--- src/rtl/load_store_unit.sv ---
// Load/store unit: one request at a time, word-aligned memory cycles,
// sub-word load extraction/extension and read-modify-write sub-word stores.
module load_store_unit #(
    parameter int ADDR_WIDTH  = 32,
    parameter bit CHECK_ALIGN = 1'b1
) (
    input  logic                  clk,
    input  logic                  rst_n,
    input  logic                  req_valid,
    output logic                  req_ready,
    input  logic                  req_we,
    input  logic [1:0]            req_size,
    input  logic                  req_unsigned,
    input  logic [ADDR_WIDTH-1:0] req_addr,
    input  logic [31:0]           req_wdata,
    output logic                  resp_valid,
    output logic [31:0]           resp_rdata,
    output logic                  resp_err,
    output logic                  mem_read,
    output logic                  mem_write,
    output logic [ADDR_WIDTH-1:0] mem_addr,
    output logic [31:0]           mem_wdata,
    input  logic [31:0]           mem_rdata
);

    typedef enum logic [2:0] {IDLE, LD_RD, RMW_RD, ST_WR, RESP} state_t;

    state_t                  state_reg, state_next;
    logic [1:0]              size_reg;
    logic                    unsigned_reg;
    logic [ADDR_WIDTH-1:0]   addr_reg;
    logic [31:0]             wdata_reg;
    logic [31:0]             rdata_reg;
    logic                    err_reg;

    logic                    accept;
    logic                    req_err;
    logic [31:0]             byte_shift;
    logic [15:0]             half_sel;
    logic [31:0]             load_ext;
    logic [31:0]             merged;

    assign accept = (state_reg == IDLE) && req_valid;

    // With alignment checking off, misaligned halves/words simply use the aligned lane.
    always_comb begin
        req_err = (req_size == 2'b11);
        if (CHECK_ALIGN) begin
            if (req_size == 2'b01 && req_addr[0])
                req_err = 1'b1;
            if (req_size == 2'b10 && req_addr[1:0] != 2'b00)
                req_err = 1'b1;
        end
    end

    always_comb begin
        state_next = state_reg;
        case (state_reg)
            IDLE: begin
                if (req_valid) begin
                    if (req_err)
                        state_next = RESP;
                    else if (!req_we)
                        state_next = LD_RD;
                    else if (req_size == 2'b10)
                        state_next = ST_WR;
                    else
                        state_next = RMW_RD;
                end
            end
            LD_RD:   state_next = RESP;
            RMW_RD:  state_next = ST_WR;
            ST_WR:   state_next = RESP;
            RESP:    state_next = IDLE;
            default: state_next = IDLE;
        endcase
    end

    always_ff @(posedge clk or negedge rst_n) begin
        if (!rst_n)
            state_reg <= IDLE;
        else
            state_reg <= state_next;
    end

    assign byte_shift = mem_rdata >> {addr_reg[1:0], 3'b000};
    assign half_sel   = addr_reg[1] ? mem_rdata[31:16] : mem_rdata[15:0];

    always_comb begin
        case (size_reg)
            2'b00:   load_ext = {{24{~unsigned_reg & byte_shift[7]}}, byte_shift[7:0]};
            2'b01:   load_ext = {{16{~unsigned_reg & half_sel[15]}}, half_sel};
            default: load_ext = mem_rdata;
        endcase
    end

    // Each byte lane takes the store data if addressed, otherwise keeps the read word.
    genvar gi;
    generate
        for (gi = 0; gi < 4; gi++) begin : g_lane
            logic       hit;
            logic [7:0] src;
            always_comb begin
                if (size_reg == 2'b00) begin
                    hit = (addr_reg[1:0] == 2'(gi));
                    src = wdata_reg[7:0];
                end else begin
                    hit = (addr_reg[1] == 1'(gi / 2));
                    src = wdata_reg[8*(gi%2) +: 8];
                end
            end
            assign merged[8*gi +: 8] = hit ? src : mem_rdata[8*gi +: 8];
        end
    endgenerate

    always_ff @(posedge clk or negedge rst_n) begin
        if (!rst_n) begin
            size_reg     <= 2'b00;
            unsigned_reg <= 1'b0;
            addr_reg     <= '0;
            wdata_reg    <= 32'h0;
            rdata_reg    <= 32'h0;
            err_reg      <= 1'b0;
        end else begin
            if (accept) begin
                size_reg     <= req_size;
                unsigned_reg <= req_unsigned;
                addr_reg     <= req_addr;
                wdata_reg    <= req_wdata;
                rdata_reg    <= 32'h0;
                err_reg      <= req_err;
            end
            if (state_reg == LD_RD)
                rdata_reg <= load_ext;
            if (state_reg == RMW_RD)
                wdata_reg <= merged;
        end
    end

    assign req_ready  = (state_reg == IDLE);
    assign resp_valid = (state_reg == RESP);
    assign resp_rdata = resp_valid ? rdata_reg : 32'h0;
    assign resp_err   = resp_valid & err_reg;
    assign mem_read   = (state_reg == LD_RD) || (state_reg == RMW_RD);
    assign mem_write  = (state_reg == ST_WR);
    assign mem_addr   = {addr_reg[ADDR_WIDTH-1:2], 2'b00};
    assign mem_wdata  = wdata_reg;

endmodule

--- config.mk ---
export PLATFORM = asap7
export DESIGN_NAME = load_store_unit
export DESIGN_NICKNAME = d
export VERILOG_FILES = /design/src/rtl/load_store_unit.sv
export SDC_FILE = /design/constraint.sdc
export NUM_CORES = 1
export LEC_CHECK = 0
export BUFFER_PORTS_ARGS = -buffer_cell BUFx2_ASAP7_75t_R
export CAP_MARGIN = 10
export CORE_MARGIN = 1
export CORE_UTILIZATION = 35
export CORNER = WC
export DETAILED_ROUTE_END_ITERATION = 16
export SYNTH_ARGS = -nofsm -noshare
export SYNTH_HDL_FRONTEND = slang
export SYNTH_SLANG_ARGS = --single-unit
--- constraint.sdc ---
# times in ps, capacitances in fF
create_clock -name clk -period 505 [get_ports clk]
set_clock_uncertainty 15 [all_clocks]
set_input_delay 151.5 -clock clk [delete_from_list [all_inputs] [get_ports clk]]
set_output_delay 151.5 -clock clk [all_outputs]
set_load 2 [all_outputs]
==> impl_metrics.json, run 1 <==
{
  "status": "finished, violations left",
  "violations": "setup timing",
  "async_flop_share_pct": 100,
  "critPathArrivalTime_ps": 417,
  "grt_max_degree": 37,
  "drive_above_1_share_pct": 37.1,
  "max_stage_delay_ps": 102,
  "die-area_um2": 350,
  "initial_core_util_pct": 35.6,
  "post-place-ws_ps": 37.5,
  "core-area_um2": 274,
  "rsz0062_at_grt": "true",
  "routed_wl_um": 2690,
  "fillers": 1467,
  "hpwl_um": 2070,
  "cp_cell_sequence": "INVx2 > OR3x1 > BUFx10 > NOR2x1 > BUFx3",
  "viasPerCell": 7.03,
  "final_common_cell": "BUFx2",
  "first_pass_iters": 4,
  "drtIter0Drc": 264,
  "yosys.area.top_type": "DFFASRHQNx1",
  "antennaDiodeCount": 0,
  "drc": 0,
  "dieHeight_um": 18.7,
  "p_clk_share_pct": 8.1,
  "ctsHoldBuffers": 0,
  "hold_path.class": "in -> async",
  "clockBufferDepth": 2,
  "cts_tree": "done",
  "slew_headroom_pct": 58.8,
  "critical_path_buf_inv_count": 3,
  "fin_ws_ps": -78.1,
  "numCtsBuffers": 9,
  "port_buffers": 201,
  "fmax_ghz": 1.71,
  "critPathKind": "reg -> out",
  "io-pin-count": 204,
  "cp_slowest_cell": "DFFASRHQNx1",
  "clock_latency_ps": 102,
  "cts-root-buf": "BUFx4",
  "ys.flop_type": "DFFASRHQNx1",
  "vias": 7869,
  "wl_per_cell_um": 2.40,
  "grt.total_usage_pct": 9.11,
  "rows": 61,
  "syn_avg_cell_area_um2": 0.135,
  "antenna_left": 0,
  "final_nets": 1095,
  "ys_seq_elements": 103,
  "grt_pass1_vias": 6948,
  "p_int_w": 0.000753,
  "htree_num_levels": 3,
  "setup_viol": 37,
  "critical_path_required_ps": 339,
  "fin_crit_ps": 583,
  "clk_pin_slew_ps": 51,
  "synth-seq-area-share_pct": 40.0,
  "grt_pass1_wl_um": 3940,
  "synthCells": 725,
  "end_kind": "output pin",
  "cap_viol_max_count": 0,
  "crit_family": "buffers and inverters",
  "die_w_um": 18.7,
  "synth.area.top_cells": "DFFASRHQNx1 40%, AO21x1 7.8%, NOR2x1 7.1%",
  "gp_congestion": 0.573,
  "finalHoldViolCount": 0,
  "vdd_drop_max_mv": 4.64,
  "cp_max_fo": 34,
  "synth_top_area_share_pct": 40.0,
  "syn_area_um2": 97.6,
  "min_period_over_period_pct": 115,
  "cts_sinks": 103,
  "worst_pin_slew_ps": 132,
  "power_frac_seq_pct": 28.8,
  "layout_common_cells": "186 x BUFx2, 103 x DFFASRHQNx1, 103 x TIEHIx1, 87 x AO21x1, 78 x NOR2x1",
  "sw_frac_of_total_pct": 43.8,
  "overflow": 0,
  "synth_cell_types": 34,
  "fin_setup_tns_ps": -2299,
  "area_growth_syn_to_layout_pct": 22.5,
  "pwr-share-comb_pct": 63.1,
  "report.final.slew_viol_count": 0,
  "power.density_nw_per_um2": 11200,
  "start_kind": "register",
  "p_sw_w": 0.000588,
  "leakage_nw": 1200,
  "synth-warning-count": 1
}
[path summary, 6_finish.rpt]
path / startpoint / end / slack [ps] / cells past startpoint
max: state_reg[0] / resp_rdata[25] / -78 / 5
min: rst_n / addr_reg[30] / 46 / 1
max reg2reg: state_reg[0] / rdata_reg[27] / 31 / 7
min reg2reg: mem_wdata[16] / mem_wdata[16] / 92 / 2
max in group asynchronous: rst_n / addr_reg[20] / 295 / 2
min in group clk: req_addr[11] / addr_reg[11] / 51 / 2
[power groups by stage]
stage	combinational (W)	sequential (W)	clock, W
after detailed placement	0.000820	0.000392	0
after floorplan	0.000707	0.000378	0
after global placement	0.000817	0.000392	0
final	0.000847	0.000386	0.000109
after global routing	0.000891	0.000392	0.000116
after CTS	0.000832	0.000386	0.000110
[area by class of cell]
cell class,instances,area (µm²),share of cell area (%)
clock buffer,10,1.12,0.939
clock inverter,6,0.816,0.683
inverter,76,3.40,2.84
multi-input combinational,453,47.5,39.7
sequential,103,39.0,32.7
tap,122,3.56,2.97
tie,105,4.59,3.84
timing repair buffer,244,19.6,16.4
[synthesized netlist by cell type, types with 4 or more instances]
cell type,instances
AND2x2,18
AND3x1,39
AND4x1,10
AO21x1,87
AO221x1,21
AO222x2,8
AOI211x1,16
AOI21x1,10
BUFx2,61
BUFx3,16
BUFx4f,4
BUFx6f,9
DFFASRHQNx1,103
INVx1,75
NAND2x1,18
NOR2x1,79
OA21x2,61
OA22x2,8
OAI21x1,25
OAI22x1,16
OR3x1,23
[cell families (layout without fill, tap and decap cells)]
family,after synthesis,in the layout,synth area share (%)
AO/OA/AOI/OAI,261,261,30.9
AND/OR/NAND/NOR,192,192,17.5
buffers and inverters,167,336,11.5
flip-flops,103,103,40.0
other,2,105,0.0896
[timing repair]
| action | in CTS | in global routing |
|---|---|---|
| gates cloned | 0 | 1 |
| setup endpoints to repair | 37 | 37 |
| pin swaps | 0 | 2 |
| setup buffers | 2 | 4 |
| resized for setup | 40 | 20 |
[metrics by stage]
stage          cells  util [%]  hold slack (ps)  area [µm²]  power, W
6_report        1119      43.7             46.4         120   0.00134
2_1_floorplan    828         -             89.8         102   0.00108
3_5_place_dp    1096      42.3             93.9         116   0.00121
4_1_cts         1114      43.3             47.4         119   0.00133
3_3_place_gp    1096      42.3             94.6         116   0.00121
5_1_grt         1119      43.7             43.1         120   0.00140
[layer usage]
| layer | track usage, % | share of wire [%] | routed length (µm) | vias to the layer above |
|---|---|---|---|---|
| M1 | - | - | - | 2900 |
| M2 | 22.3 | 39 | 1060 | 4338 |
| M3 | 16.9 | 45 | 1220 | 531 |
| M4 | 3.17 | 11 | 304 | 100 |
| M5 | 2.61 | 4.0 | 107 | 0 |
| M6 | 0 | 0 | 0 | 0 |
| M7 | 0 | 0 | 0 | - |
No activity file was read; power rests on OpenSTA's default activity.
==> run 2: changes to the inputs <==
ABC_AREA = 1   (was not set)
==> run 2 against run 1 <==
The flow still finishes with violations (setup timing). Utilization is 0.54 points higher. Critical path depth stayed put. Largest power group unchanged. Register-to-register slack worse by 9.8 ps. Worst setup slack better by 15 ps. Count of clock-buffer cells in the layout stayed put. Worst hold slack worse by 2.8 ps. Critical endpoint is now resp_rdata[1]. Highest routed layer unchanged. Combinational power is 2% lower. Via count is 3.7% lower. First-iteration DRC count is 38% lower. Synthesized cell count is 9.1% higher.
==> impl_metrics.json, run 2 <==
{
  "m2_length_um": 1030,
  "p_sw_w": 0.000597,
  "drive_above_1_share_pct": 35.7,
  "die_w_um": 18.7,
  "synthCells": 791,
  "grt_pass1_vias": 6901,
  "htree_num_levels": 3,
  "syn_area_um2": 98.1,
  "yosys.area.top_type": "DFFASRHQNx1",
  "clock_latency_ps": 100,
  "status": "finished, violations left",
  "fin_crit_ps": 568,
  "fmax_ghz": 1.76,
  "async_flop_share_pct": 100,
  "vdd_drop_max_mv": 4.22,
  "ff_latch_area_um2": 39.0,
  "yosysMostFrequentCell": "INVx1",
  "initial_core_util_pct": 35.7,
  "grt_max_degree": 49,
  "viasPerCell": 6.32,
  "io-pin-count": 204,
  "synth_cell_types": 25,
  "ys_top_cells_by_count": "149 x INVx1, 103 x DFFASRHQNx1, 85 x AND2x2, 75 x AO21x1, 69 x OAI21x1",
  "synth_top_area_share_pct": 39.8,
  "end_kind": "output pin",
  "power_frac_seq_pct": 27.5,
  "antenna_left": 0,
  "rows": 61,
  "synth-seq-area-share_pct": 39.8,
  "pwr-share-comb_pct": 64.7,
  "port_buffers": 201,
  "hold_path.class": "in -> async",
  "final_common_cell": "BUFx2",
  "max_stage_delay_ps": 105,
  "antennaDiodeCount": 0,
  "area_growth_syn_to_layout_pct": 23.9,
  "critical_path_required_ps": 339,
  "cts-root-buf": "BUFx4",
  "start_kind": "register",
  "report.final.slew_viol_count": 0,
  "multi_input_comb_area_um2": 46.3,
  "ys.flop_type": "DFFASRHQNx1",
  "cts_tree": "done",
  "die-area_um2": 351,
  "fillers": 1536,
  "synth.area.top_cells": "DFFASRHQNx1 40%, OAI21x1 8.2%, AND2x2 7.6%",
  "fin_setup_tns_ps": -2051,
  "cp_max_fo": 16,
  "drtIter0Drc": 163,
  "grt.total_usage_pct": 9.01,
  "hpwl_um": 2090,
  "p_clk_share_pct": 7.8,
  "finalHoldViolCount": 0,
  "gp_congestion": 0.545,
  "grt_pass1_wl_um": 3860,
  "overflow": 0,
  "drc": 0,
  "cp_slowest_cell": "DFFASRHQNx1",
  "dieHeight_um": 18.7,
  "cts_sinks": 103,
  "first_pass_iters": 4,
  "core-area_um2": 275,
  "critPathKind": "reg -> out",
  "vias": 7576,
  "rsz0062_at_grt": "true",
  "power.density_nw_per_um2": 10600,
  "hold-worst-slack_ps": 43.5,
  "numCtsBuffers": 9,
  "final_nets": 1177,
  "cap_viol_max_count": 0,
  "wl_per_cell_um": 2.18,
  "syn_avg_cell_area_um2": 0.124,
  "clockBufferDepth": 2,
  "critPathArrivalTime_ps": 402,
  "cp_cell_sequence": "NAND2x1 > NOR2x2 > BUFx6f > AND2x2 > BUFx2",
  "p_int_w": 0.000688,
  "setup_viol": 37,
  "min_period_over_period_pct": 113,
  "synth-warning-count": 1,
  "m3_length_um": 1140,
  "fin_ws_ps": -63.3,
  "ys_seq_elements": 103,
  "clk_pin_slew_ps": 47,
  "sw_frac_of_total_pct": 46.4,
  "routed_wl_um": 2620,
  "layout_common_cells": "195 x BUFx2, 147 x INVx1, 103 x DFFASRHQNx1, 103 x TIEHIx1, 84 x AND2x2",
  "violations": "setup timing",
  "worst_pin_slew_ps": 184,
  "leakage_nw": 1280,
  "route.m4.wl_um": 302,
  "slew_headroom_pct": 42.6
}
[run 2: metal layers]
layer | up-vias | share of wire, % | GRT usage (%)
M1 | 2886 | - | -
M2 | 4098 | 39 | 21.5
M3 | 467 | 44 | 16.3
M4 | 125 | 12 | 3.68
M5 | 0 | 5.5 | 3.10
M6 | 0 | 0 | 0
M7 | - | 0 | 0
[run 2: path summary, 6_finish.rpt]
check                           cells past startpoint  slack, ps          from       endpoint
worst max-delay path                                5        -63  state_reg[1]  resp_rdata[1]
worst min-delay path                                1         44         rst_n  rdata_reg[11]
worst max register to register                     10         22  state_reg[2]   mem_wdata[5]
worst min register to register                      1         67  rdata_reg[7]   rdata_reg[7]
max in group asynchronous                           2        289         rst_n  mem_wdata[16]
min in group clk                                    2         57   req_addr[7]    addr_reg[7]
[run 2: repair_timing]
action,CTS,global route
setup endpoints to repair,37,37
pin swaps,5,0
gates cloned,1,0
resized for setup,25,7
setup buffers,5,5
hold buffers,0,0
[run 2: through the flow]
step	cell area (µm²)	worst slack (ps)	power (W)	std cells	util (%)
6_report	121	-63.3	0.00129	1199	44.2
5_1_grt	121	-74.9	0.00135	1199	44.2
4_1_cts	121	-63.1	0.00129	1194	44.0
3_5_place_dp	118	33.7	0.00117	1174	43.0
3_3_place_gp	118	37.4	0.00117	1174	43.0
2_1_floorplan	103	3.88	0.00103	894	-
[run 2: cells by family after synthesis]
logic type,Yosys count,share of synthesized area (%)
buffers and inverters,227,13.1
AOI/OAI and AO/OA,247,27.6
and+or+nand+nor,212,19.4
DFF,103,39.8
other,2,0.0892
[run 2: layout make-up]
| type | instances | area share [%] |
|---|---|---|
| clock inverters | 4 | 0.480 |
| tie cells | 105 | 3.78 |
| flip-flops and latches | 103 | 32.1 |
| repair buffers | 242 | 15.9 |
| inverters | 154 | 5.75 |
| well taps | 122 | 2.93 |
| multi-input cells | 459 | 38.1 |
| clock buffers | 10 | 0.900 |
[run 2: power groups by stage]
stage / Sequential, W / Clock, W / Combinational (W)
after floorplan: 0.000354 / 0 / 0.000680
after global placement: 0.000360 / 0 / 0.000805
after detailed placement: 0.000361 / 0 / 0.000810
after CTS: 0.000354 / 0.000102 / 0.000829
after global routing: 0.000359 / 0.000108 / 0.000880
final: 0.000353 / 0.000101 / 0.000832
[run 2: worst max-delay path, delay by kind of cell, from the launching register on]
family / cells / cell delay, ps
flip-flops: 1 / 105
AND/OR/NAND/NOR: 3 / 115
buffers and inverters: 2 / 76
==> run 3: changes to the inputs <==
CTS_BUF_LIST = BUFx16f_ASAP7_75t_R   (was not set)
GPL_TIMING_DRIVEN = 0   (was not set)
==> run 3 against run 2 <==
The run still ends with setup timing unresolved. First-iteration DRC count shrank 13%. Critical path type unchanged. Critical path depth is the same. Via count grew 2.4%. Design area grew 7.3%. Highest routed layer unchanged. Count of clock-buffer cells in the layout shrank 1.
==> impl_metrics.json, run 3 (same netlist as run 2, synthesis figures left out) <==
{
  "cts_tree": "done",
  "numCtsBuffers": 9,
  "layout_common_cells": "242 x BUFx2, 147 x INVx1, 103 x DFFASRHQNx1, 103 x TIEHIx1, 85 x AND2x2",
  "rows": 61,
  "min_to": "rdata_reg[4]",
  "grt_pass1_vias": 7168,
  "grt_pass1_wl_um": 3950,
  "port_buffers": 201,
  "drc": 0,
  "clock_latency_ps": 71,
  "final_nets": 1238,
  "viasPerCell": 6.15,
  "hold_path.startpoint": "rdata_reg[4]",
  "wl_per_cell_um": 2.12,
  "initial_core_util_pct": 35.7,
  "end_kind": "output pin",
  "cap_viol_max_count": 0,
  "area_growth_syn_to_layout_pct": 32.9,
  "gp_congestion": 0.559,
  "rrSetupSlack_ps": 26,
  "start_kind": "register",
  "leakage_nw": 1500,
  "critPathArrivalTime_ps": 377,
  "final_common_cell": "BUFx2",
  "whs_path_depth": 1,
  "min_period_over_period_pct": 108,
  "report.final.slew_viol_count": 0,
  "drive_above_1_share_pct": 39.0,
  "clk_pin_slew_ps": 19,
  "status": "finished, violations left",
  "vdd_drop_max_mv": 4.36,
  "fillers": 1612,
  "critPathKind": "reg -> out",
  "fin_util_pct": 47.4,
  "cts_sinks": 103,
  "fin_ws_ps": -38.4,
  "ff_latch_area_um2": 39.0,
  "clockBufferDepth": 2,
  "worst_pin_slew_ps": 147,
  "first_pass_iters": 4,
  "drtIter0Drc": 141,
  "hpwl_um": 2150,
  "setup_viol": 35,
  "htree_num_levels": 3,
  "multi_input_comb_area_um2": 46.2,
  "violations": "setup timing",
  "overflow": 0,
  "grt.total_usage_pct": 9.23,
  "vias": 7761,
  "antennaDiodeCount": 0,
  "cp_max_fo": 10,
  "io-pin-count": 204,
  "fmax_ghz": 1.84,
  "reg2reg_depth": 8,
  "r2r_start": "state_reg[2]",
  "routed_wl_um": 2670,
  "hold_path.class": "reg -> reg",
  "grt_max_degree": 45,
  "r2r-end": "addr_reg[28]",
  "dieHeight_um": 18.7,
  "finalHoldViolCount": 0,
  "power.density_nw_per_um2": 11100,
  "critical_path_required_ps": 339,
  "core-area_um2": 275,
  "p_total_w": 0.00145,
  "cts-root-buf": "BUFx16f",
  "die-area_um2": 351,
  "slew_headroom_pct": 54.1,
  "antenna_left": 0,
  "rsz0062_at_grt": "true",
  "die_w_um": 18.7,
  "fin_crit_ps": 543
}
[run 3: worst max-delay path: stages, from the launching register on]
cell,delay (ps)
DFFASRHQNx1,106
NAND2x1,46
NOR2x2,44
BUFx6f,43
AND2x2,32
BUFx3,29
[run 3: area by class of cell]
type	count	area share [%]
multi-input combinational	459	35.4
clock buffer	9	2.22
buffer	71	4.81
clock inverter	7	0.817
sequential	103	30.0
tie	105	3.52
timing repair inverter	1	0.0671
tap	122	2.73
inverter	154	5.44
timing repair buffer	231	15.0
[run 3: worst max-delay path by stage]
| stage | startpoint | end | cells after the start |
|---|---|---|---|
| final | state_reg[1] | resp_rdata[19] | 5 |
| after global routing | state_reg[0] | resp_rdata[16] | 5 |
| after CTS | state_reg[0] | resp_rdata[0] | 5 |
| after detailed placement | state_reg[2] | mem_read | 8 |
| after global placement | state_reg[2] | mem_read | 8 |
| after floorplan | state_reg[2] | mem_read | 7 |
[run 3: metal layers]
metal  part of all wire, %  wire, µm  GRT usage, %  vias up
M1                       -         -             -     3010
M5                     6.1       162          3.60        0
M7                       0         0             0        -
M6                       0         0             0        0
M3                      43      1150          16.4      450
M2                      40      1060          22.1     4178
M4                      11       305          3.60      123
[run 3: repair_timing]
action / in CTS / in global routing
pin swaps: 8 / 5
hold buffers: 0 / 0
cloned: 0 / 1
setup buffers: 11 / 17
setup endpoints to repair: 36 / 56
resized for setup: 77 / 10
[run 3: per-stage QoR]
step / setup WS (ps) / setup TNS [ps] / hold slack (ps) / instances / area [µm²]
after floorplan: 3.88 / 0 / 64.3 / 894 / 103
after global placement: -57.9 / -1076 / 67.2 / 1217 / 121
after detailed placement: -60.3 / -1212 / 67.8 / 1219 / 122
after CTS: -46.1 / -1358 / 67.6 / 1244 / 129
after global routing: -54.7 / -1699 / 67.9 / 1262 / 130
final: -38.4 / -1158 / 66.9 / 1262 / 130
[run 3: report_power, final]
group / internal (W) / switching, W / leakage, nW
Sequential: 0.000313 / 0.0000416 / 229
Clock: 0.000102 / 0.0000816 / 74.9
Combinational: 0.000396 / 0.000510 / 1200
